The PDK used here is IHP SG13G2 with a modified .lib file: the timing, capacitance and power values were changed, while the .lef, .gds and wire RC files are unchanged. All results below are for the modified .lib, and differ from what the original PDK gives.

**src/rtl/cpu_pkg.sv**
```systemverilog
// Shared RV32I control definitions: opcode constants, sequencer state encoding
// and the legal-opcode check used by the sequencer and the opcode decoder.
package cpu_pkg;

    localparam logic [6:0] OP_R     = 7'b0110011;
    localparam logic [6:0] OP_I     = 7'b0010011;
    localparam logic [6:0] OP_LW    = 7'b0000011;
    localparam logic [6:0] OP_S     = 7'b0100011;
    localparam logic [6:0] OP_B     = 7'b1100011;
    localparam logic [6:0] OP_JAL   = 7'b1101111;
    localparam logic [6:0] OP_LUI   = 7'b0110111;
    localparam logic [6:0] OP_AUIPC = 7'b0010111;

    typedef enum logic [2:0] {
        ST_RESET  = 3'd0,
        ST_FETCH  = 3'd1,
        ST_DECODE = 3'd2,
        ST_EXEC   = 3'd3,
        ST_MEM    = 3'd4,
        ST_WB     = 3'd5,
        ST_TRAP   = 3'd6
    } seq_state_e;

    function automatic logic is_legal_opcode(input logic [6:0] op);
        case (op)
            OP_R, OP_I, OP_LW, OP_S, OP_B, OP_JAL, OP_LUI, OP_AUIPC: return 1'b1;
            default:                                                 return 1'b0;
        endcase
    endfunction

endpackage

```
**src/rtl/cpu_sequencer_if.sv**
```systemverilog
// Shared memory port between the sequencer (master) and the memory (slave).
interface cpu_sequencer_if;
    logic mem_req;
    logic mem_ready;
    logic mem_we;
    logic mem_is_fetch;

    modport master (output mem_req, output mem_we, output mem_is_fetch, input mem_ready);
    modport slave  (input mem_req, input mem_we, input mem_is_fetch, output mem_ready);
endinterface

```
**src/rtl/cpu_sequencer_mem_wait_timer.sv**
```systemverilog
// Memory wait counter: counts stalled request cycles and flags the cycle whose
// edge would reach TIMEOUT_CYCLES. Used only when SEQ_TIMEOUT_EN is defined.
module mem_wait_timer #(
    parameter int TIMEOUT_CYCLES = 255
) (
    input  logic clk,
    input  logic rst_n,
    input  logic i_req,
    input  logic i_ready,
    output logic o_expire
);
    localparam int W = $clog2(TIMEOUT_CYCLES + 1);
    localparam logic [W-1:0] LAST_WAIT = W'(TIMEOUT_CYCLES - 1);

    logic [W-1:0] r_count;
    logic         w_waiting;

    assign w_waiting = i_req && !i_ready;

    // Count consecutive wait cycles; any idle or completing cycle starts over.
    always_ff @(posedge clk) begin
        if (!rst_n) begin
            r_count <= {W{1'b0}};
        end else if (w_waiting) begin
            r_count <= r_count + W'(1'b1);
        end else begin
            r_count <= {W{1'b0}};
        end
    end

    // A ready on the limit cycle completes the request instead of expiring.
    assign o_expire = w_waiting && (r_count == LAST_WAIT);

endmodule

```
**src/rtl/cpu_sequencer.sv**
```systemverilog
// Multi-cycle RV32I control sequencer (FETCH/DECODE/EXEC/MEM/WB/TRAP).
// Define SEQ_TIMEOUT_EN to trap memory requests that wait TIMEOUT_CYCLES.
module cpu_sequencer
    import cpu_pkg::*;
#(
    parameter int TIMEOUT_CYCLES = 255
) (
    input  logic                   clk,
    input  logic                   rst_n,
    input  logic [6:0]             opcode,
    input  logic                   dec_mem_read,
    input  logic                   dec_mem_write,
    input  logic                   dec_reg_write,
    input  logic                   stall,
    cpu_sequencer_if.master        mem,
    output logic                   ir_load,
    output logic                   pc_write,
    output logic                   rf_write,
    output logic                   retire,
    output logic                   error,
    output logic [2:0]             state
);
    seq_state_e r_state;
    logic       r_error;
    logic       r_wb_strobe;
    logic       r_mem_is_fetch;
    logic       r_fetch_pending;

    logic w_mem_req;
    logic w_mem_done;
    logic w_timeout;
    logic w_branch_done;
    logic w_store_done;

`ifdef SEQ_TIMEOUT_EN
    mem_wait_timer #(
        .TIMEOUT_CYCLES (TIMEOUT_CYCLES)
    ) u_mem_wait_timer (
        .clk      (clk),
        .rst_n    (rst_n),
        .i_req    (w_mem_req),
        .i_ready  (mem.mem_ready),
        .o_expire (w_timeout)
    );
`else
    // No wait counter in this build: a request waits for mem_ready indefinitely.
    assign w_timeout = (TIMEOUT_CYCLES < 0);
`endif

    // Stall only holds off a fetch not yet issued; an issued one stays up until accepted.
    assign w_mem_req     = ((r_state == ST_FETCH) && (!stall || r_fetch_pending)) ||
                           (r_state == ST_MEM);
    assign w_mem_done    = w_mem_req && mem.mem_ready;
    assign w_branch_done = (r_state == ST_EXEC) && !dec_mem_read && !dec_mem_write &&
                           !dec_reg_write;
    assign w_store_done  = (r_state == ST_MEM) && w_mem_done && dec_mem_write;

    // Sequencer state, sticky error and the registered WB/address-select outputs.
    always_ff @(posedge clk) begin
        if (!rst_n) begin
            r_state         <= ST_RESET;
            r_error         <= 1'b0;
            r_wb_strobe     <= 1'b0;
            r_mem_is_fetch  <= 1'b1;
            r_fetch_pending <= 1'b0;
        end else begin
            r_wb_strobe    <= 1'b0;
            r_mem_is_fetch <= 1'b1;
            case (r_state)
                ST_RESET: begin
                    r_state <= ST_FETCH;
                end
                ST_FETCH: begin
                    if (w_timeout) begin
                        r_state         <= ST_TRAP;
                        r_error         <= 1'b1;
                        r_fetch_pending <= 1'b0;
                    end else if (w_mem_done) begin
                        r_state         <= ST_DECODE;
                        r_fetch_pending <= 1'b0;
                    end else begin
                        r_fetch_pending <= w_mem_req;
                    end
                end
                ST_DECODE: begin
                    if (is_legal_opcode(opcode)) begin
                        r_state <= ST_EXEC;
                    end else begin
                        r_state <= ST_TRAP;
                        r_error <= 1'b1;
                    end
                end
                ST_EXEC: begin
                    if (dec_mem_read || dec_mem_write) begin
                        r_state        <= ST_MEM;
                        r_mem_is_fetch <= 1'b0;
                    end else if (dec_reg_write) begin
                        r_state     <= ST_WB;
                        r_wb_strobe <= 1'b1;
                    end else begin
                        r_state <= ST_FETCH;
                    end
                end
                ST_MEM: begin
                    if (w_timeout) begin
                        r_state <= ST_TRAP;
                        r_error <= 1'b1;
                    end else if (w_mem_done && dec_mem_write) begin
                        r_state <= ST_FETCH;
                    end else if (w_mem_done) begin
                        r_state     <= ST_WB;
                        r_wb_strobe <= 1'b1;
                    end else begin
                        r_mem_is_fetch <= 1'b0;
                    end
                end
                ST_WB: begin
                    r_state <= ST_FETCH;
                end
                ST_TRAP: begin
                    r_error <= 1'b1;
                end
                default: begin
                    r_state <= ST_TRAP;
                    r_error <= 1'b1;
                end
            endcase
        end
    end

    assign mem.mem_req      = w_mem_req;
    assign mem.mem_we       = (r_state == ST_MEM) && dec_mem_write;
    assign mem.mem_is_fetch = r_mem_is_fetch;

    assign ir_load  = (r_state == ST_FETCH) && w_mem_done;
    assign pc_write = r_wb_strobe || w_branch_done || w_store_done;
    assign retire   = r_wb_strobe || w_branch_done || w_store_done;
    assign rf_write = r_wb_strobe;
    assign error    = r_error;
    assign state    = r_state;

endmodule

```
**src/flat_wrapper.sv**
```systemverilog
// flat-port wrapper written by rule: the top's interface ports become plain ports
module cpu_sequencer_flat import cpu_pkg::*;
#(
    parameter int TIMEOUT_CYCLES = 255
)
  (clk, rst_n, opcode, dec_mem_read, dec_mem_write, dec_reg_write, stall, ir_load, pc_write, rf_write, retire, error, state, mem_mem_req, mem_mem_we, mem_mem_is_fetch, mem_mem_ready);
  cpu_sequencer_if mem_i ();
  input  logic clk;
  input  logic rst_n;
  input  logic [6:0] opcode;
  input  logic dec_mem_read;
  input  logic dec_mem_write;
  input  logic dec_reg_write;
  input  logic stall;
  output logic ir_load;
  output logic pc_write;
  output logic rf_write;
  output logic retire;
  output logic error;
  output logic [2:0] state;
  output wire logic [$bits(mem_i.mem_req)-1:0] mem_mem_req;
  output wire logic [$bits(mem_i.mem_we)-1:0] mem_mem_we;
  output wire logic [$bits(mem_i.mem_is_fetch)-1:0] mem_mem_is_fetch;
  input wire logic [$bits(mem_i.mem_ready)-1:0] mem_mem_ready;
  assign mem_mem_req = mem_i.mem_req;
  assign mem_mem_we = mem_i.mem_we;
  assign mem_mem_is_fetch = mem_i.mem_is_fetch;
  assign mem_i.mem_ready = mem_mem_ready;
  cpu_sequencer #(.TIMEOUT_CYCLES(TIMEOUT_CYCLES)) u_core (.clk(clk), .rst_n(rst_n), .opcode(opcode), .dec_mem_read(dec_mem_read), .dec_mem_write(dec_mem_write), .dec_reg_write(dec_reg_write), .stall(stall), .mem(mem_i), .ir_load(ir_load), .pc_write(pc_write), .rf_write(rf_write), .retire(retire), .error(error), .state(state));
endmodule
```
**config.mk**
```make
export PLATFORM = ihp-sg13g2
export DESIGN_NAME = cpu_sequencer_flat
export DESIGN_NICKNAME = d
export VERILOG_FILES = /design/src/rtl/cpu_pkg.sv /design/src/rtl/cpu_sequencer_if.sv /design/src/rtl/cpu_sequencer_mem_wait_timer.sv /design/src/rtl/cpu_sequencer.sv /design/src/flat_wrapper.sv
export SDC_FILE = /design/constraint.sdc
export NUM_CORES = 1
export LEC_CHECK = 0
export CORE_AREA = 20 20 83 86
export CTS_BUF_LIST = sg13g2_buf_4
export DETAILED_ROUTE_END_ITERATION = 8
export DIE_AREA = 0 0 103 106
export DONT_BUFFER_PORTS = 1
export LIB_FILES = /design/modified/sg13g2_stdcell_typ_1p20V_25C.lib
export PLACE_DENSITY_LB_ADDON = 0.1
export SLEW_MARGIN = 20
export SYNTH_ARGS = -nofsm -noshare
export SYNTH_HDL_FRONTEND = slang
export SYNTH_SLANG_ARGS = --single-unit
```
**constraint.sdc**
```tcl
create_clock -name clk -period 1.8 [get_ports clk]
set_clock_uncertainty 0.2 [all_clocks]
set_input_delay 0.36 -clock clk [delete_from_list [all_inputs] [get_ports clk]]
set_output_delay 0.36 -clock clk [all_outputs]
set_load 0.05 [all_outputs]
```
**ihp-sg13g2_excerpts/config.mk**
```make
# Some lines of ihp-sg13g2/config.mk
# The design's config.mk overrides what is set with ?=.
export DONT_USE_CELLS += \
sg13g2_lgcp_1 \
sg13g2_sighold \
sg13g2_slgcp_1 \
sg13g2_dfrbp_2
export CORE_MARGIN ?= 17.5
export PLACE_DENSITY ?= 0.65
export MIN_ROUTING_LAYER    ?= Metal2
export MAX_ROUTING_LAYER    ?= Metal5
```
**ihp-sg13g2_excerpts/tech.lef**
```lef
# Some lines of ihp-sg13g2/lef/sg13g2_tech.lef
LAYER Metal2
  TYPE ROUTING ;
  DIRECTION VERTICAL ;
  PITCH 0.48 ;
  WIDTH 0.20 ;
END Metal2
LAYER Metal3
  TYPE ROUTING ;
  DIRECTION HORIZONTAL ;
  PITCH 0.42 ;
  WIDTH 0.20 ;
END Metal3
LAYER Metal4
  TYPE ROUTING ;
  DIRECTION VERTICAL ;
  PITCH 0.48 ;
  WIDTH 0.20 ;
END Metal4
LAYER Metal5
  TYPE ROUTING ;
  DIRECTION HORIZONTAL ;
  PITCH 0.42 ;
  WIDTH 0.20 ;
END Metal5
# Some lines of ihp-sg13g2/lef/sg13g2_stdcell.lef
SITE CoreSite
  CLASS CORE ;
  SIZE 0.48 BY 3.78 ;
END CoreSite
```
**ihp-sg13g2_excerpts/setRC.tcl**
```tcl
# Some lines of ihp-sg13g2/setRC.tcl
# Resistance in kohm and capacitance in pF, per um of wire. Final timing uses extracted values instead.
set_layer_rc -layer Metal2 -resistance 2.53519E-03 -capacitance 1.69121E-04
set_layer_rc -layer Metal3 -resistance 1.54329E-03 -capacitance 1.82832E-04
set_layer_rc -layer Metal4 -resistance 6.31424E-04 -capacitance 1.66454E-04
set_layer_rc -layer Metal5 -resistance 6.84051E-04 -capacitance 8.57431E-05
set_wire_rc -signal -resistance 2.07259E-03 -capacitance 1.73072E-04
set_wire_rc -clock -resistance 2.48603E-03 -capacitance 1.44812E-04
```
**ihp-sg13g2_excerpts/modified/cells.lib**
```liberty
/* modified .lib: these are not the original PDK's values */
/* An excerpt, not the whole library; the values are the modified ones that the flow read. Cells:
   for some kinds of gate, the type with the most instances after synthesis (run 1). It also covers
   part of the worst setup path after synthesis (run 1). Delay tables are given for some arcs of
   that path, cut to the rows and columns near its slews and loads. Where several tables fit an
   arc's edges, the slowest sets its delay; tables that set no delay on this path are left out.
   Further tables are examples, with their first few index points only. Everything else is left out.
   */
/* /design/modified/sg13g2_stdcell_typ_1p20V_25C.lib (modified) */
library (sg13g2_stdcell_typ_1p20V_25C) {
  delay_model : table_lookup;
  capacitive_load_unit (1,pf);
  leakage_power_unit : "1pW";
  time_unit : "1ns";
  voltage_unit : "1V";
  nom_voltage : 1.2;
  power_lut_template (POWER_7x7ds1) {
    variable_1 : input_transition_time;
    variable_2 : total_output_net_capacitance;
  }
  lu_table_template (TIMING_DELAY_7x7ds1) {
    variable_1 : input_net_transition;
    variable_2 : total_output_net_capacitance;
  }
  power_lut_template (passive_POWER_7x1ds1) {
    variable_1 : input_transition_time;
  }
  cell (sg13g2_a21oi_1) {
    area : 9.072;
    cell_leakage_power : 217.506;
    pin (Y) {
      direction : "output";
      function : "!((A1*A2)+B1)";
      timing () {
        related_pin : "A1";
        timing_sense : negative_unate;
        timing_type : combinational;
        cell_rise (TIMING_DELAY_7x7ds1) {
          index_1 ("0.0186, 0.0966");
          index_2 ("0.001, 0.0234, 0.039");
          values ( \
            "0.0239242, 0.0911385, 0.137055", \
            "0.0370504, 0.107693, 0.153826" \
          );
        }
      }
    }
    pin (A1) {
      direction : "input";
      capacitance : 0.00310434;
    }
    pin (A2) {
      direction : "input";
      capacitance : 0.00314097;
    }
    pin (B1) {
      direction : "input";
      capacitance : 0.00296464;
    }
  }
  cell (sg13g2_and2_1) {
    area : 9.072;
    cell_leakage_power : 181.645;
    pin (X) {
      direction : "output";
      function : "(A*B)";
      timing () {
        related_pin : "A";
        timing_sense : positive_unate;
        timing_type : combinational;
        cell_rise (TIMING_DELAY_7x7ds1) {
          index_1 ("0.0186, 0.0966, 0.174");
          index_2 ("0.001, 0.0234, 0.039");
          values ( \
            "0.0437563, 0.0891541, 0.117998", \
            "0.0650016, 0.111042, 0.139836", \
            "0.0789433, 0.125529, 0.154472" \
          );
        }
      }
    }
    pin (A) {
      direction : "input";
      capacitance : 0.00289852;
    }
    pin (B) {
      direction : "input";
      capacitance : 0.00289118;
    }
  }
  cell (sg13g2_buf_1) {
    area : 7.2576;
    cell_leakage_power : 147.825;
    pin (X) {
      direction : "output";
      function : "A";
      timing () {
        related_pin : "A";
        timing_sense : positive_unate;
        timing_type : combinational;
        cell_rise (TIMING_DELAY_7x7ds1) {
          index_1 ("0.174, 0.3294, 0.6408");
          index_2 ("0.039, 0.0648");
          values ( \
            "0.177905, 0.237612", \
            "0.204334, 0.263772", \
            "0.242457, 0.301819" \
          );
        }
      }
    }
    pin (A) {
      direction : "input";
      capacitance : 0.0028066;
    }
  }
  cell (sg13g2_dfrbpq_1) {
    area : 48.9888;
    cell_leakage_power : 469.675;
    pin (Q) {
      direction : "output";
      function : "IQ";
      timing () {
        related_pin : "CLK";
        timing_sense : non_unate;
        timing_type : rising_edge;
        cell_rise (TIMING_DELAY_7x7ds1) {
          index_1 ("0.0186, 0.0966, 0.174");
          index_2 ("0.001, 0.0234");
          values ( \
            "0.103166, 0.146227", \
            "0.127963, 0.171403", \
            "0.144904, 0.188265" \
          );
        }
      }
    }
    pin (CLK) {
      direction : "input";
      capacitance : 0.00296356;
      internal_power () {
        rise_power (passive_POWER_7x1ds1) {
          index_1 ("0.0186, 0.0966");
          values ( \
            "0.0152446, 0.0147115" \
          );
        }
      }
    }
    pin (D) {
      direction : "input";
      capacitance : 0.00151899;
    }
    pin (RESET_B) {
      direction : "input";
      capacitance : 0.00544273;
    }
    ff (IQ,IQN) {
      clear : "RESET_B'";
      clocked_on : "CLK";
      next_state : "D";
    }
  }
  cell (sg13g2_inv_2) {
    area : 7.2576;
    cell_leakage_power : 186.415;
    pin (Y) {
      direction : "output";
      function : "!(A)";
      timing () {
        related_pin : "A";
        timing_sense : negative_unate;
        timing_type : combinational;
        cell_rise (TIMING_DELAY_7x7ds1) {
          index_1 ("0.0186, 0.0966");
          index_2 ("0.001, 0.0468");
          values ( \
            "0.0148419, 0.0699707", \
            "0.0279407, 0.105174" \
          );
        }
      }
    }
    pin (A) {
      direction : "input";
      capacitance : 0.00652611;
    }
  }
  cell (sg13g2_nand2_1) {
    area : 7.2576;
    cell_leakage_power : 99.9321;
    pin (Y) {
      direction : "output";
      function : "!(A*B)";
      timing () {
        related_pin : "A";
        timing_sense : negative_unate;
        timing_type : combinational;
        cell_rise (TIMING_DELAY_7x7ds1) {
          index_1 ("0.0186, 0.0966");
          index_2 ("0.001, 0.0234");
          values ( \
            "0.0120405, 0.046036", \
            "0.023164, 0.0686419" \
          );
        }
      }
    }
    pin (A) {
      direction : "input";
      capacitance : 0.00294365;
    }
    pin (B) {
      direction : "input";
      capacitance : 0.00303768;
    }
  }
  cell (sg13g2_nor2_1) {
    area : 7.2576;
    cell_leakage_power : 107.801;
    pin (Y) {
      direction : "output";
      function : "!(A+B)";
      timing () {
        related_pin : "B";
        timing_sense : negative_unate;
        timing_type : combinational;
        cell_fall (TIMING_DELAY_7x7ds1) {
          index_1 ("0.0186, 0.0966");
          index_2 ("0.001, 0.0234");
          values ( \
            "0.013602, 0.0457192", \
            "0.0267818, 0.0742642" \
          );
        }
      }
      internal_power () {
        related_pin : "B";
        rise_power (POWER_7x7ds1) {
          index_1 ("0.0186, 0.0966");
          index_2 ("0.001, 0.0234, 0.039");
          values ( \
            "0.00300584, 0.00356805, 0.00357143", \
            "0.00289359, 0.00322721, 0.00327501" \
          );
        }
      }
    }
    pin (A) {
      direction : "input";
      capacitance : 0.00398329;
    }
    pin (B) {
      direction : "input";
      capacitance : 0.00382397;
    }
  }
  cell (sg13g2_o21ai_1) {
    area : 9.072;
    cell_leakage_power : 150.702;
    pin (Y) {
      direction : "output";
      function : "!((A1+A2)*B1)";
      timing () {
        related_pin : "B1";
        timing_sense : negative_unate;
        timing_type : combinational;
        when : "(!A1 * A2)";
        cell_rise (TIMING_DELAY_7x7ds1) {
          index_1 ("0.0186, 0.0966, 0.174");
          index_2 ("0.039, 0.0648, 0.108");
          values ( \
            "0.0874446, 0.135804, 0.216672", \
            "0.112381, 0.160849, 0.241853", \
            "0.135101, 0.184661, 0.265727" \
          );
        }
      }
      internal_power () {
        related_pin : "B1";
        rise_power (POWER_7x7ds1) {
          index_1 ("0.0186, 0.0966");
          index_2 ("0.001, 0.0234, 0.039");
          values ( \
            "0.00191602, 0.00249704, 0.00248842", \
            "0.0017425, 0.00223001, 0.0022741" \
          );
        }
      }
    }
    pin (A1) {
      direction : "input";
      capacitance : 0.00451788;
    }
    pin (A2) {
      direction : "input";
      capacitance : 0.0044764;
    }
    pin (B1) {
      direction : "input";
      capacitance : 0.0043009;
    }
  }
  cell (sg13g2_or3_1) {
    area : 12.7008;
    cell_leakage_power : 151.185;
    pin (X) {
      direction : "output";
      function : "(A+B+C)";
      timing () {
        related_pin : "A";
        timing_sense : positive_unate;
        timing_type : combinational;
        cell_fall (TIMING_DELAY_7x7ds1) {
          index_1 ("0.0186, 0.0966, 0.174");
          index_2 ("0.001, 0.0234");
          values ( \
            "0.0864272, 0.135141", \
            "0.103982, 0.152797", \
            "0.116238, 0.165821" \
          );
        }
      }
    }
    pin (A) {
      direction : "input";
      capacitance : 0.00285365;
    }
    pin (B) {
      direction : "input";
      capacitance : 0.00278039;
    }
    pin (C) {
      direction : "input";
      capacitance : 0.00264339;
    }
  }
  cell (sg13g2_tiehi) {
    area : 7.2576;
    cell_leakage_power : 105.68;
    pin (L_HI) {
      direction : "output";
      function : "1";
    }
  }
}
```
Results with the modified .lib:
== Word-level counts from Yosys, hierarchy flattened ==
Index checks and enable logic that the tools add are counted.
Cells by class
  eq/ne operators: 17
  bitwise logic cells: 2
  reduce and logical (&&, ||, !) cells: 25
  muxes and demuxes: 21
Operators with widths (count)
  7-bit by 6-bit equality test with 1-bit output, second input constant: 3
  3-bit 2-to-1 mux: 6
  3-bit case mux with 6 select lines: 1
  7-bit by 5-bit equality test with 1-bit output, second input constant: 2
  7-bit equality test, second input constant: 2
  1-bit 2-to-1 mux: 11
  1-bit logical AND: 10
  3-bit equality test, second input constant: 3
  8-bit OR reduction: 1
  7-bit by 2-bit equality test with 1-bit output, second input constant: 1
  3-bit by 2-bit equality test with 1-bit output, second input constant: 2
  1-bit case mux with 2 select lines: 3
  1-bit logical OR: 5
  5-bit OR reduction: 1
  1-bit zero test: 4
  3-bit by 1-bit equality test with 1-bit output, second input constant: 1
  3-bit zero test: 1
  3-bit by 2-bit != test with 1-bit output, second input constant: 1
  3-bit AND reduction: 1
  2-bit by 1-bit != test with 1-bit output, second input constant: 1
  2-bit != test, second input constant: 1
  1-bit inverter: 2
  2-bit AND reduction: 1
  2-bit OR reduction: 1
Storage, ports and cells
  flip-flop bits (word level): 7
  word-level logic and storage cells: 70
  output and inout bits: 11
  input port bits: 14

== Logic depth before layout (Yosys ltp) ==
Gate-level depths: netlist (run 1).
  depth after elaboration: 8
  gate-level depth with buffers: 5
  gate-level depth less buffers: 4

== Worst setup path before layout (run 1) ==
No wires, ideal clock.
  kind: in2out
  start point: input port dec_mem_read
  end point: output port retire
  data required time: 1.240 ns
  arrival time: 0.875 ns
  buffers on the path: 1
  stages: 5
  slack: 0.365 ns
  cells stage by stage: or3_1 nor3_1 nor2_1 o21ai_1 buf_1
Between the ends
  cells in the longest elaborated chain, start to end: 6
RTL lines
  start, declared: RTL line flat_wrapper.sv:11  | input logic dec_mem_read;
  1-bit zero test: RTL line cpu_sequencer.sv:54  | assign w_branch_done = (r_state == ST_EXEC) && !dec_mem_read && !dec_mem_write &&
  1-bit logical AND (3 in a row): RTL line cpu_sequencer.sv:54
  1-bit logical OR (2 in a row)
  end, declared: RTL line flat_wrapper.sv:18  | output logic retire;
No other way between the ends.

== Worst setup path after layout (run 1) ==
  start point: register u_core.r_state[2], in the netlist u_core.state[2]
  end point: output port pc_write
Between the ends
  cells in the longest elaborated chain, start to end: 7
  elaborated cells between the ends (all ways): 13
  classes of those cells: 3 x eq/ne; 10 x reduce/logical
RTL lines
  start, declared: RTL line cpu_sequencer.sv:23  | seq_state_e r_state;
  start signal, assigned: RTL line cpu_sequencer.sv:61  | r_state <= ST_RESET;
  start signal, assigned: RTL line cpu_sequencer.sv:71  | r_state <= ST_FETCH;
  start signal, assigned: RTL line cpu_sequencer.sv:75  | r_state <= ST_TRAP;
  3-bit by 1-bit equality test with 1-bit output: RTL line cpu_sequencer.sv:51  | assign w_mem_req = ((r_state == ST_FETCH) && (!stall || r_fetch_pending)) ||
  1-bit logical AND: RTL line cpu_sequencer.sv:51
  1-bit logical OR: RTL line cpu_sequencer.sv:51
  1-bit logical AND: RTL line cpu_sequencer.sv:53  | assign w_mem_done = w_mem_req && mem.mem_ready;
  1-bit logical AND (2 in a row): RTL line cpu_sequencer.sv:56  | assign w_store_done = (r_state == ST_MEM) && w_mem_done && dec_mem_write;
  1-bit logical OR (*): RTL line cpu_sequencer.sv:136  | assign pc_write = r_wb_strobe || w_branch_done || w_store_done;
  end, declared: RTL line flat_wrapper.sv:16  | output logic pc_write;
Mark *: on every way between the ends. The rest lies on a longest branch, timed or not.

== The excerpt's cells in the synthesized netlist (run 1) ==
Instances and area
  o21ai_1: count 8, total area 72.6 um^2
  nor2_1: count 8, total area 58.1 um^2
  dfrbpq_1: count 7, total area 342.9 um^2
  nand2_1: count 6, total area 43.5 um^2
  a21oi_1: count 4, total area 36.3 um^2
  and2_1: count 4, total area 36.3 um^2
  inv_2: count 2, total area 14.5 um^2
  or3_1: count 1, total area 12.7 um^2
  buf_1: count 1, total area 7.3 um^2
  tiehi: count 1, total area 7.3 um^2
  types not in the excerpt (16): count 26, total area 295.7 um^2
  total: count 68, total area 927.2 um^2

== Slew, load and delay along the worst setup path after synthesis (run 1) ==
No wires, ideal clock.
Launch
  kind: in2out
  input arrival: 0.3600 ns
Arc by arc
  or3_1: timing arc A -> X, edge in and out fall -> fall, slew at the input 0.0000 ns, load capacitance 0.0066 pF, arc delay 0.0944 ns
  nor3_1: timing arc C -> Y, edge in and out fall -> rise, slew at the input 0.0292 ns, load capacitance 0.0039 pF, arc delay 0.0525 ns
  nor2_1: timing arc B -> Y, edge in and out rise -> fall, slew at the input 0.0570 ns, load capacitance 0.0042 pF, arc delay 0.0257 ns
  o21ai_1: timing arc B1 -> Y, edge in and out fall -> rise, slew at the input 0.0298 ns, load capacitance 0.0528 pF, arc delay 0.1170 ns
  buf_1: timing arc A -> X, edge in and out rise -> rise, slew at the input 0.3035 ns, load capacitance 0.0500 pF, arc delay 0.2253 ns
End of the path
  arrival time: 0.8749 ns
  data required time: 1.2400 ns
  slack: 0.3651 ns

Results with the modified .lib:
==> reports/summary.txt, run 1 <==
Antenna Nets Post-Route -> 0
Peak VDD IR -> 1836 uV
Mapped Cells -> 68
Final setup vio count -> 0
CP startpoint kind -> register
Req. time, crit path -> 1240 ps
Vias in the first global route -> 521
Root Buffer -> buf_4
Global-route usage over all layers -> 3.140%
Synthesis-to-finish area growth -> 12.72%
Die W -> 103 um
Clk pin slew, worst setup/hold paths -> 30 ps
First-pass GRT wire length -> 3.528 mm
Post-synth top area cell -> dfrbpq_1
FF+latch count, synth -> 7
Final Power -> 0.4888 mW
Least-Margin Pin Slew -> 259.7 ps
Worst-Skew Late Latency -> 140 ps
Avg Cell Area, Syn -> 13.63 sq um
Diodes inserted -> 0
Wire length on Metal4 -> 3 um
RD Place Congestion -> 0.4880
Largest net degree at the start of global routing -> 9
Most frequent cells in the layout -> o21ai_1 (8), nor2_1 (8), dfrbpq_1 (7), tiehi (7), nand2_1 (6)
Critical path data arrival time -> 840 ps
Initial antenna violation count -> 0
WL Metal2 -> 1.315 mm
Tcrit/Tclk final -> 77.72%
Drt drc -> 0
First drt pass iteration count -> 4
Layout net count -> 95
RSZ-0062 raised after global routing -> no
Vias -> 449
# Taps -> 0
Sequential share of the synthesized area -> 36.99%
Iter 0 DRT Violations -> 30
Core Rows -> 16
DR WL/cell -> 27.96 um
Final setup TNS -> 0 ps
HP Class -> in2reg
Max-Cap Viols -> 0
Post-cts repair resize count -> 0
Die height -> 106 um
Max-fanout violation count -> 0
Post-Syn Area -> 927.2 sq um
Synth top area share -> 36.99%
Worst-case clock buffer depth -> 2
Starting Density -> 24.57%
Status -> finished, final reports clean
Total gr overflow -> 0
Maximum clock frequency -> 714.8 MHz
Critical path class -> reg2out
Port Buf Inserts -> 0
Minimum clock period -> 1399 ps
Pins Over Slew Limit -> 0
Power Density -> 467.7 nW/um^2
Routed vias/inst -> 5.613
Max_slew headroom -> 89.64%
Worst-path maximum fanout -> 7
Top-Level Pins -> 25
WL Metal3 -> 918 um
CTS buffer count -> 3
Clock sinks -> 7
Setup crit end kind -> primary output
P_leak -> 304.3 nW
Share of cells above drive strength 1 -> 16.25%
TritonCTS clock tree -> built
CTS H-tree depth -> 1
Die footprint -> 10,920 sq um
Final WL -> 2.237 mm
Detailed placer's ending HPWL -> 1.871 mm
Core Region -> 3774 sq um
Netlist cell types -> 26
Final hold viol count -> 0
Largest cells by area after synthesis -> dfrbpq_1 (37%), o21ai_1 (7.8%), nor2_1 (6.3%)
Syn. warnings -> 1
## synth_stat cells
| master | number |
|---|---|
| nor2_1 | 8 |
| nor3_2 | 2 |
| nor4_2 | 1 |
| or2_1 | 1 |
| nand2b_1 | 3 |
| a21o_1 | 1 |
| nor3_1 | 1 |
| nand3b_1 | 2 |
| inv_1 | 2 |
| tiehi | 1 |
| nand2_1 | 6 |
| and2_1 | 4 |
| nor4_1 | 1 |
| or2_2 | 1 |
| nor2b_1 | 3 |
| a221oi_1 | 2 |
| nand4_1 | 1 |
| o21ai_1 | 8 |
| inv_2 | 2 |
| nand2b_2 | 1 |
| or3_1 | 1 |
| nor2b_2 | 2 |
| dfrbpq_1 | 7 |
| buf_1 | 1 |
| nand3_1 | 2 |
| a21oi_1 | 4 |
## worst paths after layout
kind | endpoint | cells past startpoint | slack (ps) | startpoint
max | pc_write | 4 | 400 | u_core.state[2]
min | u_core.mem.mem_is_fetch | 1 | 70 | rst_n
max reg2reg | u_core.state[0] | 5 | 730 | u_core.state[1]
min reg2reg | u_core.state[1] | 4 | 110 | u_core.r_fetch_pending
## what timing repair did
item                       4_1_cts  5_1_grt
hold buffers                     1        0
hold endpoints to repair         1        0
setup endpoints to repair        0        0
setup buffers                    0        0
## layer usage
| metal | part of all wire [%] | track usage, % | vias to the layer above |
|---|---|---|---|
| Metal2 | 59 | 8.276 | 192 |
| Metal1 | - | - | 255 |
| Metal3 | 41 | 4.806 | 2 |
| Metal5 | 0 | 0 | - |
| Metal4 | 0.13 | 0 | 0 |
## critical path: stages, from the launching register on
cell      delay, ps
dfrbpq_1        270
nor2b_1         130
nand2_1          70
o21ai_1          60
buf_2           180
## sequential cells by signal, indices dropped and copies added (netlist names)
| name | count |
|---|---|
| u_core.rf_write | 1 |
| u_core.mem.mem_is_fetch | 1 |
| u_core.r_fetch_pending | 1 |
| u_core.state | 3 |
| u_core.error | 1 |
## cells by family (layout without fill, tap and decap cells)
| family | after synthesis | in the layout | share of synthesized area [%] |
|---|---|---|---|
| AND/OR/NAND/NOR | 40 | 40 | 42.47 |
| buffers and inverters | 5 | 11 | 3.523 |
| AO/OA/AOI/OAI | 15 | 15 | 16.24 |
| flip-flops | 7 | 7 | 36.99 |
| other | 1 | 7 | 0.7828 |
## metrics by stage
stage | setup WS [ps] | hold WS [ps] | instance area, sq um | std cells | utilization, %
2_1_floorplan | 365.1 | -27.16 | 970.7 | 74 | -
3_5_place_dp | 484.3 | -17.73 | 979.8 | 75 | 25.96
5_1_grt | 337.6 | 66.68 | 1045 | 80 | 27.69
3_3_place_gp | 492.7 | -18.39 | 979.8 | 75 | 25.96
4_1_cts | 383.0 | 64.85 | 1045 | 80 | 27.69
6_report | 401.0 | 65.72 | 1045 | 80 | 27.69
## cell type report
| type | count | area [sq um] |
|---|---|---|
| clock buffer | 3 | 43.55 |
| clock inverter | 1 | 5.443 |
| fill | 273 | 2729 |
| inverter | 4 | 25.40 |
| multi-input combinational | 55 | 544.3 |
| sequential | 7 | 342.9 |
| tie | 7 | 50.80 |
| timing repair buffer | 3 | 32.66 |
## report_power, final
part           switching [mW]  internal, mW
clock                  0.0446        0.0679
combinational          0.0331        0.0240
sequential             0.0187         0.300
Note: power is estimated with default switching activity, not from simulation.
==> run 2, diff against run 1 <==
Settings changed: ABC_AREA from default to 1.
Clock period 1.8 ns to 1.4 ns, I/O delays scaled along.
Results with the modified .lib:
==> run 2 against run 1 <==
Synthesized cell count increased by 7.4%. Non-clock buffer count increased by 5. Combinational power increased by 150%. Clock power increased by 29%. Power increased by 44%. Cell area increased by 1.4%. Worst setup slack got worse by 210 ps. Wire length decreased by 7.9%. Die area unchanged. Count of clock-buffer cells in the layout unchanged. Highest routed layer unchanged.
==> reports/summary.txt, run 2 <==
Status -> finished, final reports clean (unchanged)
Final hold viol count -> 0 (unchanged)
CP delay by family, top -> buffers and inverters (was flip-flops)
FF+latch count, synth -> 7 (unchanged)
Least-Margin Pin Slew -> 240.0 ps (was 259.7 ps)
Drt drc -> 0 (unchanged)
Post-synth top area cell -> dfrbpq_1 (unchanged)
Peak VDD IR -> 1957 uV (was 1836 uV)
Detailed placer's ending HPWL -> 1.735 mm (was 1.871 mm)
P_leak -> 300.1 nW (was 304.3 nW)
Worst-Skew Late Latency -> 140 ps (about the same)
Largest net degree at the start of global routing -> 6 (was 9)
Clock power frac -> 20.7% (was 23.1%)
Top-Level Pins -> 25 (unchanged)
Placed instance count -> 85 (was 75)
Port Buf Inserts -> 0 (unchanged)
Clock sinks -> 7 (unchanged)
First-pass GRT wire length -> 3.146 mm (was 3.528 mm)
Root Buffer -> buf_4 (unchanged)
Synth top area share -> 38.73% (was 36.99%)
Critical path data arrival time -> 730 ps (was 840 ps)
# Taps -> 0 (unchanged)
Critical path class -> reg2out (unchanged)
Iter 0 DRT Violations -> 27 (was 30)
Largest cells by area after synthesis -> dfrbpq_1 (39%), nand2_1 (12%), a21oi_1 (10%) (was dfrbpq_1 (37%), o21ai_1 (7.8%), nor2_1 (6.3%))
Minimum clock period -> 1207 ps
Core Region -> 3774 sq um (unchanged)
Final setup TNS -> 0 ps (unchanged)
Vias -> 470 (was 449)
Netlist cell types -> 17 (was 26)
Sequential Power Share -> 59.3% (was 65.2%)
Final setup vio count -> 0 (unchanged)
RSZ-0062 raised after global routing -> no (unchanged)
Syn. warnings -> 1 (unchanged)
Post-Syn Area -> 885.4 sq um (was 927.2 sq um)
Layout Cells excl Fill -> 90 (was 80)
Maximum clock frequency -> 828.2 MHz
Power Density -> 665.0 nW/um^2 (was 467.7 nW/um^2)
CP Cell Sequence -> inv_4 > nand3b_1 > nor2_2 > a21oi_1 > o21ai_1 > buf_2 (was nor2b_1 > nand2_1 > o21ai_1 > buf_2)
HP Class -> reg2reg (was in2reg)
Max_slew headroom -> 90.43% (was 89.64%)
Antenna Nets Post-Route -> 0 (unchanged)
Die W -> 103 um (unchanged)
Setup crit end kind -> primary output (unchanged)
Die height -> 106 um (unchanged)
Routed vias/inst -> 5.222 (was 5.613)
Post-route design area -> 1060 sq um (was 1045 sq um)
Layout net count -> 105 (was 95)
Diodes inserted -> 0 (unchanged)
Tcrit/Tclk final -> 86.25%
Logic pwr share -> 20.0% (was 11.7%)
Global-route usage over all layers -> 2.803% (was 3.140%)
CTS H-tree depth -> 1 (unchanged)
Worst-path maximum fanout -> 5 (was 7)
Cell with the most instances after synthesis -> nand2_1
TritonCTS clock tree -> built (unchanged)
Most frequent cells in the layout -> nand2_1 (15), inv_1 (12), a21oi_1 (10), dfrbpq_1 (7), tiehi (7) (was o21ai_1 (8), nor2_1 (8), dfrbpq_1 (7), tiehi (7), nand2_1 (6))
Post-cts repair resize count -> 0 (unchanged)
Final WL -> 2.060 mm (was 2.237 mm)
Core Rows -> 16 (unchanged)
Most used DFF post-synth -> dfrbpq_1 (unchanged)
Worst-case clock buffer depth -> 2 (unchanged)
CTS buffer count -> 3 (unchanged)
Max-Cap Viols -> 0 (unchanged)
Commonest cells post-synth -> nand2_1 (15), inv_1 (11), a21oi_1 (10) (was nor2_1 (8), o21ai_1 (8), dfrbpq_1 (7))
CP peak stage delay -> 180 ps (was 270 ps)
Placed Area -> 994.3 sq um (was 979.8 sq um)
RD Place Congestion -> 0.5136 (was 0.4880)
Share of cells above drive strength 1 -> 13.33% (was 16.25%)
CP Buf/Inv Count -> 2 (was 1)
Pins Over Slew Limit -> 0 (unchanged)
Max-fanout violation count -> 0 (unchanged)
Sequential share of the synthesized area -> 38.73% (was 36.99%)
Mapped Cells -> 73 (was 68)
Internal power -> 0.5374 mW (was 0.3920 mW)
Synthesis-to-finish area growth -> 19.67% (was 12.72%)
Clk pin slew, worst setup/hold paths -> 30 ps (about the same)
Largest register FFs -> 3 (unchanged)
Vias in the first global route -> 525 (was 521)
Commonest non-fill, non-tap cell in the layout -> nand2_1
Avg Cell Area, Syn -> 12.13 sq um (was 13.63 sq um)
Die footprint -> 10,920 sq um (unchanged)
Initial antenna violation count -> 0 (unchanged)
Total gr overflow -> 0 (unchanged)
First drt pass iteration count -> 4 (unchanged)
CP startpoint kind -> register (unchanged)
Req. time, crit path -> 920 ps (was 1240 ps)
DR WL/cell -> 22.89 um (was 27.96 um)
Slowest CP cell -> buf_2 (was dfrbpq_1)
Starting Density -> 23.46% (was 24.57%)
NetSw -> 0.1670 mW (was 0.09643 mW)
Switching Share -> 23.70% (was 19.73%)
## run 2: cell count changes after synthesis, sizes merged, moves of 3 or more
| cell | before | now |
|---|---|---|
| nand2 | 6 | 18 |
| inv | 4 | 13 |
| a21oi | 4 | 11 |
| and2 | 4 | 0 |
| nand2b | 4 | 0 |
| o21ai | 8 | 4 |
| nand3 | 2 | 5 |
## run 2: routing by layer
layer   vias up  routed length (um)  track usage [%]
Metal5        -                   0                0
Metal4        0                  14                0
Metal3        2                 983            5.003
Metal2      199                1062            6.391
Metal1      269                   -                -
## run 2: logic make-up (layout without fill, tap and decap cells)
| logic type | count (synthesis) | count (layout) | synth area share (%) |
|---|---|---|---|
| and+or+nand+nor | 35 | 35 | 32.79 |
| AOI/OAI and AO/OA | 16 | 16 | 17.62 |
| buffers and inverters | 14 | 25 | 10.04 |
| DFF | 7 | 7 | 38.73 |
| other | 1 | 7 | 0.8197 |
## run 2: worst reg2reg max path: stages (launching register included)
cell and delay [ps]:
dfrbpq_1 150, inv_4 30, nand3b_1 110, o21ai_1 50, buf_1 210, nand2_2 50, nand2_2 20, nand2_2 20
a21oi_2 20
## run 2: repair_timing
action                    in CTS  in global routing
hold endpoints to repair       1                  0
setup buffers                  0                  0
hold buffers                   1                  0
## run 2: power by group through the flow
stage          combinational [mW]  sequential, mW  clock, mW
2_1_floorplan              0.0926           0.439          0
3_3_place_gp                0.143           0.422          0
3_5_place_dp                0.141           0.421          0
4_1_cts                     0.143           0.418      0.153
5_1_grt                     0.156           0.419      0.164
6_report                    0.141           0.418      0.146
## run 2: path summary, 6_finish.rpt
kind / start / end / slack, ps / cells past startpoint
worst max register to register: u_core.state[1] / u_core.state[0] / 460 / 8
worst min-delay path: u_core.r_fetch_pending / u_core.r_fetch_pending / 2 / 2
worst max-delay path: u_core.state[1] / retire / 190 / 6
worst min register to register: u_core.r_fetch_pending / u_core.r_fetch_pending / 2 / 2
## run 2: area by class of cell
class / count / area, sq um
multi-input cells: 51 / 450.0
inverters: 13 / 81.65
tie cells: 7 / 50.80
repair buffers: 8 / 85.28
clock inverters: 1 / 5.443
fillers: 282 / 2714
flip-flops and latches: 7 / 342.9
clock buffers: 3 / 43.55
## run 2: per-stage QoR
step	power, mW	worst slack, ps	hold WS, ps	util [%]
floorplan	0.5311	20.63	-12.84	-
global placement	0.5643	311.0	-2.206	26.35
detailed placement	0.5620	310.9	-4.609	26.35
CTS	0.7142	178.2	2.568	28.08
global route	0.7399	123.4	1.040	28.08
finish	0.7047	192.5	2.360	28.08
==> run 3, diff against run 2 <==
Settings changed: SYNTH_HIERARCHICAL from default to 1.
Results with the modified .lib:
==> run 3 against run 2 <==
Wire length fell by 2.8%. Worst setup slack got worse by 45 ps. Critical path type unchanged. Sequential cell count did not move. First-iteration DRC count grew 41%.
==> reports/summary.txt, run 3 <==
TritonCTS clock tree -> built (unchanged)
First-pass GRT wire length -> 3.232 mm (was 3.146 mm)
HP Class -> reg2reg (unchanged)
Critical path data arrival time -> 770 ps (was 730 ps)
Final WS setup -> 147.7 ps (was 192.5 ps)
Final hold viol count -> 0 (unchanged)
CP startpoint kind -> register (unchanged)
Vias -> 476 (was 470)
Commonest non-fill, non-tap cell in the layout -> nand2_1 (unchanged)
Largest net degree at the start of global routing -> 8 (was 6)
Iter 0 DRT Violations -> 38 (was 27)
Critical path class -> reg2out (unchanged)
Slowest CP cell -> dfrbpq_1 (was buf_2)
Die W -> 103 um (unchanged)
Max-Cap Viols -> 0 (unchanged)
Root Buffer -> buf_4 (unchanged)
WL Metal2 -> 1.022 mm (was 1.062 mm)
Max-fanout violation count -> 0 (unchanged)
Setup crit end kind -> primary output (unchanged)
GRT busiest layer -> Metal2 (unchanged)
CP Buf/Inv Count -> 2 (unchanged)
Post-Syn Area -> 903.6 sq um (was 885.4 sq um)
Top-Level Pins -> 25 (unchanged)
Sequential Power Share -> 52.3% (was 59.3%)
Least-Margin Pin Slew -> 220.4 ps (was 240.0 ps)
Wire length on Metal4 -> 8 um (was 14 um)
Netlist cell types -> 21 (was 17)
Minimum clock period -> 1252 ps (was 1207 ps)
Core Rows -> 16 (unchanged)
Final WL -> 2.003 mm (was 2.060 mm)
Max_slew headroom -> 91.21% (was 90.43%)
Placed Area -> 994.3 sq um (unchanged)
Switching Share -> 35.72% (was 23.70%)
Synth top area share -> 37.95% (was 38.73%)
Port Buf Inserts -> 0 (unchanged)
Drt drc -> 0 (unchanged)
CTS H-tree depth -> 1 (unchanged)
Maximum clock frequency -> 798.5 MHz (was 828.2 MHz)
Core Region -> 3774 sq um (unchanged)
First drt pass iteration count -> 4 (unchanged)
Internal power -> 0.6993 mW (was 0.5374 mW)
Most numerous cell on the critical path -> nand2_2
Die height -> 106 um (unchanged)
CP Cell Sequence -> inv_4 > nor3_2 > nand2_1 > nand2_2 > nand2_2 > nor3_1 > buf_2 (was inv_4 > nand3b_1 > nor2_2 > a21oi_1 > o21ai_1 > buf_2)
Worst-Skew Late Latency -> 140 ps (about the same)
Vias in the first global route -> 519 (was 525)
Req. time, crit path -> 920 ps (about the same)
Fillers -> 285 (was 282)
Cell with the most instances after synthesis -> nand2_1 (unchanged)
Clock sinks -> 7 (unchanged)
Syn. warnings -> 4 (was 1)
Mapped Cells -> 73 (unchanged)
FF+latch count, synth -> 7 (unchanged)
Worst-path maximum fanout -> 5 (unchanged)
Clk pin slew, worst setup/hold paths -> 30 ps (about the same)
Metal2 GRT Util -> 6.713% (was 6.391%)
Synthesis-to-finish area growth -> 17.27% (was 19.67%)
RSZ-0062 raised after global routing -> no (unchanged)
Final setup TNS -> 0 ps (unchanged)
NetSw -> 0.3887 mW (was 0.1670 mW)
Peak VDD IR -> 6118 uV (was 1957 uV)
DR WL/cell -> 22.26 um (was 22.89 um)
Antenna Nets Post-Route -> 0 (unchanged)
RD Place Congestion -> 0.4934 (was 0.5136)
Clock power frac -> 13.2% (was 20.7%)
P_leak -> 297.7 nW (was 300.1 nW)
Avg Cell Area, Syn -> 12.38 sq um (was 12.13 sq um)
Initial antenna violation count -> 0 (unchanged)
Largest cells by area after synthesis -> dfrbpq_1 (38%), nand2_1 (12%), a21oi_1 (12%) (was dfrbpq_1 (39%), nand2_1 (12%), a21oi_1 (10%))
Post-route design area -> 1060 sq um (unchanged)
Share of cells above drive strength 1 -> 15.56% (was 13.33%)
# Taps -> 0 (unchanged)
Pins Over Slew Limit -> 0 (unchanged)
Status -> finished, final reports clean (unchanged)
WL Metal3 -> 972 um (was 983 um)
Worst-case clock buffer depth -> 2 (unchanged)
Die footprint -> 10,920 sq um (unchanged)
Power Density -> 1027 nW/um^2 (was 665.0 nW/um^2)
Post-synth top area cell -> dfrbpq_1 (unchanged)
Area of the multi-input gates -> 473.6 sq um (was 450.0 sq um)
RR Startpoint -> u_core/state[2] (was u_core.state[1])
Sequential share of the synthesized area -> 37.95% (was 38.73%)
Most used DFF post-synth -> dfrbpq_1 (unchanged)
FF+latch area -> 342.9 sq um (unchanged)
Final setup vio count -> 0 (unchanged)
HP Start -> u_core/r_fetch_pending (was u_core.r_fetch_pending)
Global-route usage over all layers -> 2.909% (was 2.803%)
Layout net count -> 105 (unchanged)
Worst setup path start -> u_core/state[0] (was u_core.state[1])
CTS buffer count -> 3 (unchanged)
Commonest cells post-synth -> nand2_1 (15), a21oi_1 (12), inv_1 (8) (was nand2_1 (15), inv_1 (11), a21oi_1 (10))
Metal3 Use GR -> 5.135% (was 5.003%)
Routed vias/inst -> 5.289 (was 5.222)
CP delay by family, top -> simple AND/OR/NAND/NOR gates (was buffers and inverters)
Total gr overflow -> 0 (unchanged)
Most frequent cells in the layout -> nand2_1 (15), a21oi_1 (12), inv_1 (9), dfrbpq_1 (7), tiehi (7) (was nand2_1 (15), inv_1 (12), a21oi_1 (10), dfrbpq_1 (7), tiehi (7))
Logic pwr share -> 34.5% (was 20.0%)
Starting Density -> 23.94% (was 23.46%)
Tcrit/Tclk final -> 89.45% (was 86.25%)
Largest register FFs -> 3 (unchanged)
Metal4 Usage GRT -> 0% (unchanged)
CP peak stage delay -> 170 ps (was 180 ps)
Diodes inserted -> 0 (unchanged)
Post-place setup slack -> 284.0 ps (was 310.9 ps)
-- run 3: cell types whose count changed in the layout (fill, tap and decap cells not counted), moves of 2 or more --
cell      delta
nor3_1       +2
nor2b_1      -2
a21oi_1      +2
o21ai_1      -2
nand2b_1     +4
inv_1        -3
-- run 3: power by group through the flow --
stage	Clock, mW	Combinational, mW	Sequential (mW)
CTS	0.150	0.381	0.571
global placement	0	0.382	0.572
detailed placement	0	0.378	0.574
global route	0.161	0.415	0.578
finish	0.144	0.375	0.569
floorplan	0	0.248	0.621
-- run 3: per-stage QoR --
stage / instances / hold WS [ps] / power [mW] / utilization (%)
floorplan: 79 / -15.80 / 0.8692 / -
global placement: 85 / -5.425 / 0.9546 / 26.35
detailed placement: 85 / -4.158 / 0.9520 / 26.35
CTS: 90 / 0.4512 / 1.102 / 28.08
global route: 90 / 0.4646 / 1.154 / 28.08
finish: 90 / 2.801 / 1.088 / 28.08
-- run 3: kinds of logic after synthesis --
kind of cell / count (synthesis) / synth area share [%]
AND/OR/NAND/NOR: 38 / 36.75
other: 1 / 0.8032
buffers and inverters: 12 / 8.835
flip-flops: 7 / 37.95
AO/OA/AOI/OAI: 15 / 15.66
-- run 3: worst paths after layout --
path	endpoint	slack [ps]	cells after the start
max	ir_load	150	7
min	u_core/r_fetch_pending	3	2
max reg2reg	u_core/state[0]	580	8
min reg2reg	u_core/r_fetch_pending	3	2
-- run 3: what timing repair did --
item | CTS | global route
endpoints found under the setup margin | 0 | 0
setup buffers | 0 | 0
resized for setup | 0 | 0
hold buffers | 1 | 0
endpoints found under the hold margin | 1 | 0
-- run 3: routing by layer --
layer,vias up,part of all wire (%)
Metal1,268,-
Metal2,204,51
Metal3,4,49
Metal4,0,0.40
Metal5,-,0
-- run 3: cell type report --
class                   instances  share of cell area, %
multi-input cells              53                  44.69
flip-flops and latches          7                  32.36
tie cells                       7                  4.795
inverters                      11                  6.849
repair buffers                  8                  6.678
clock buffers                   3                  4.110
clock inverters                 1                 0.5137
-- run 3: worst register-to-register path, stage delays in order, from the launching register on --
cell,delay (ps)
dfrbpq_1,160
buf_1,100
inv_2,30
nand3_1,90
nor2b_2,60
nor2_1,30
nand2_1,20
nand2_1,20
a21oi_1,30
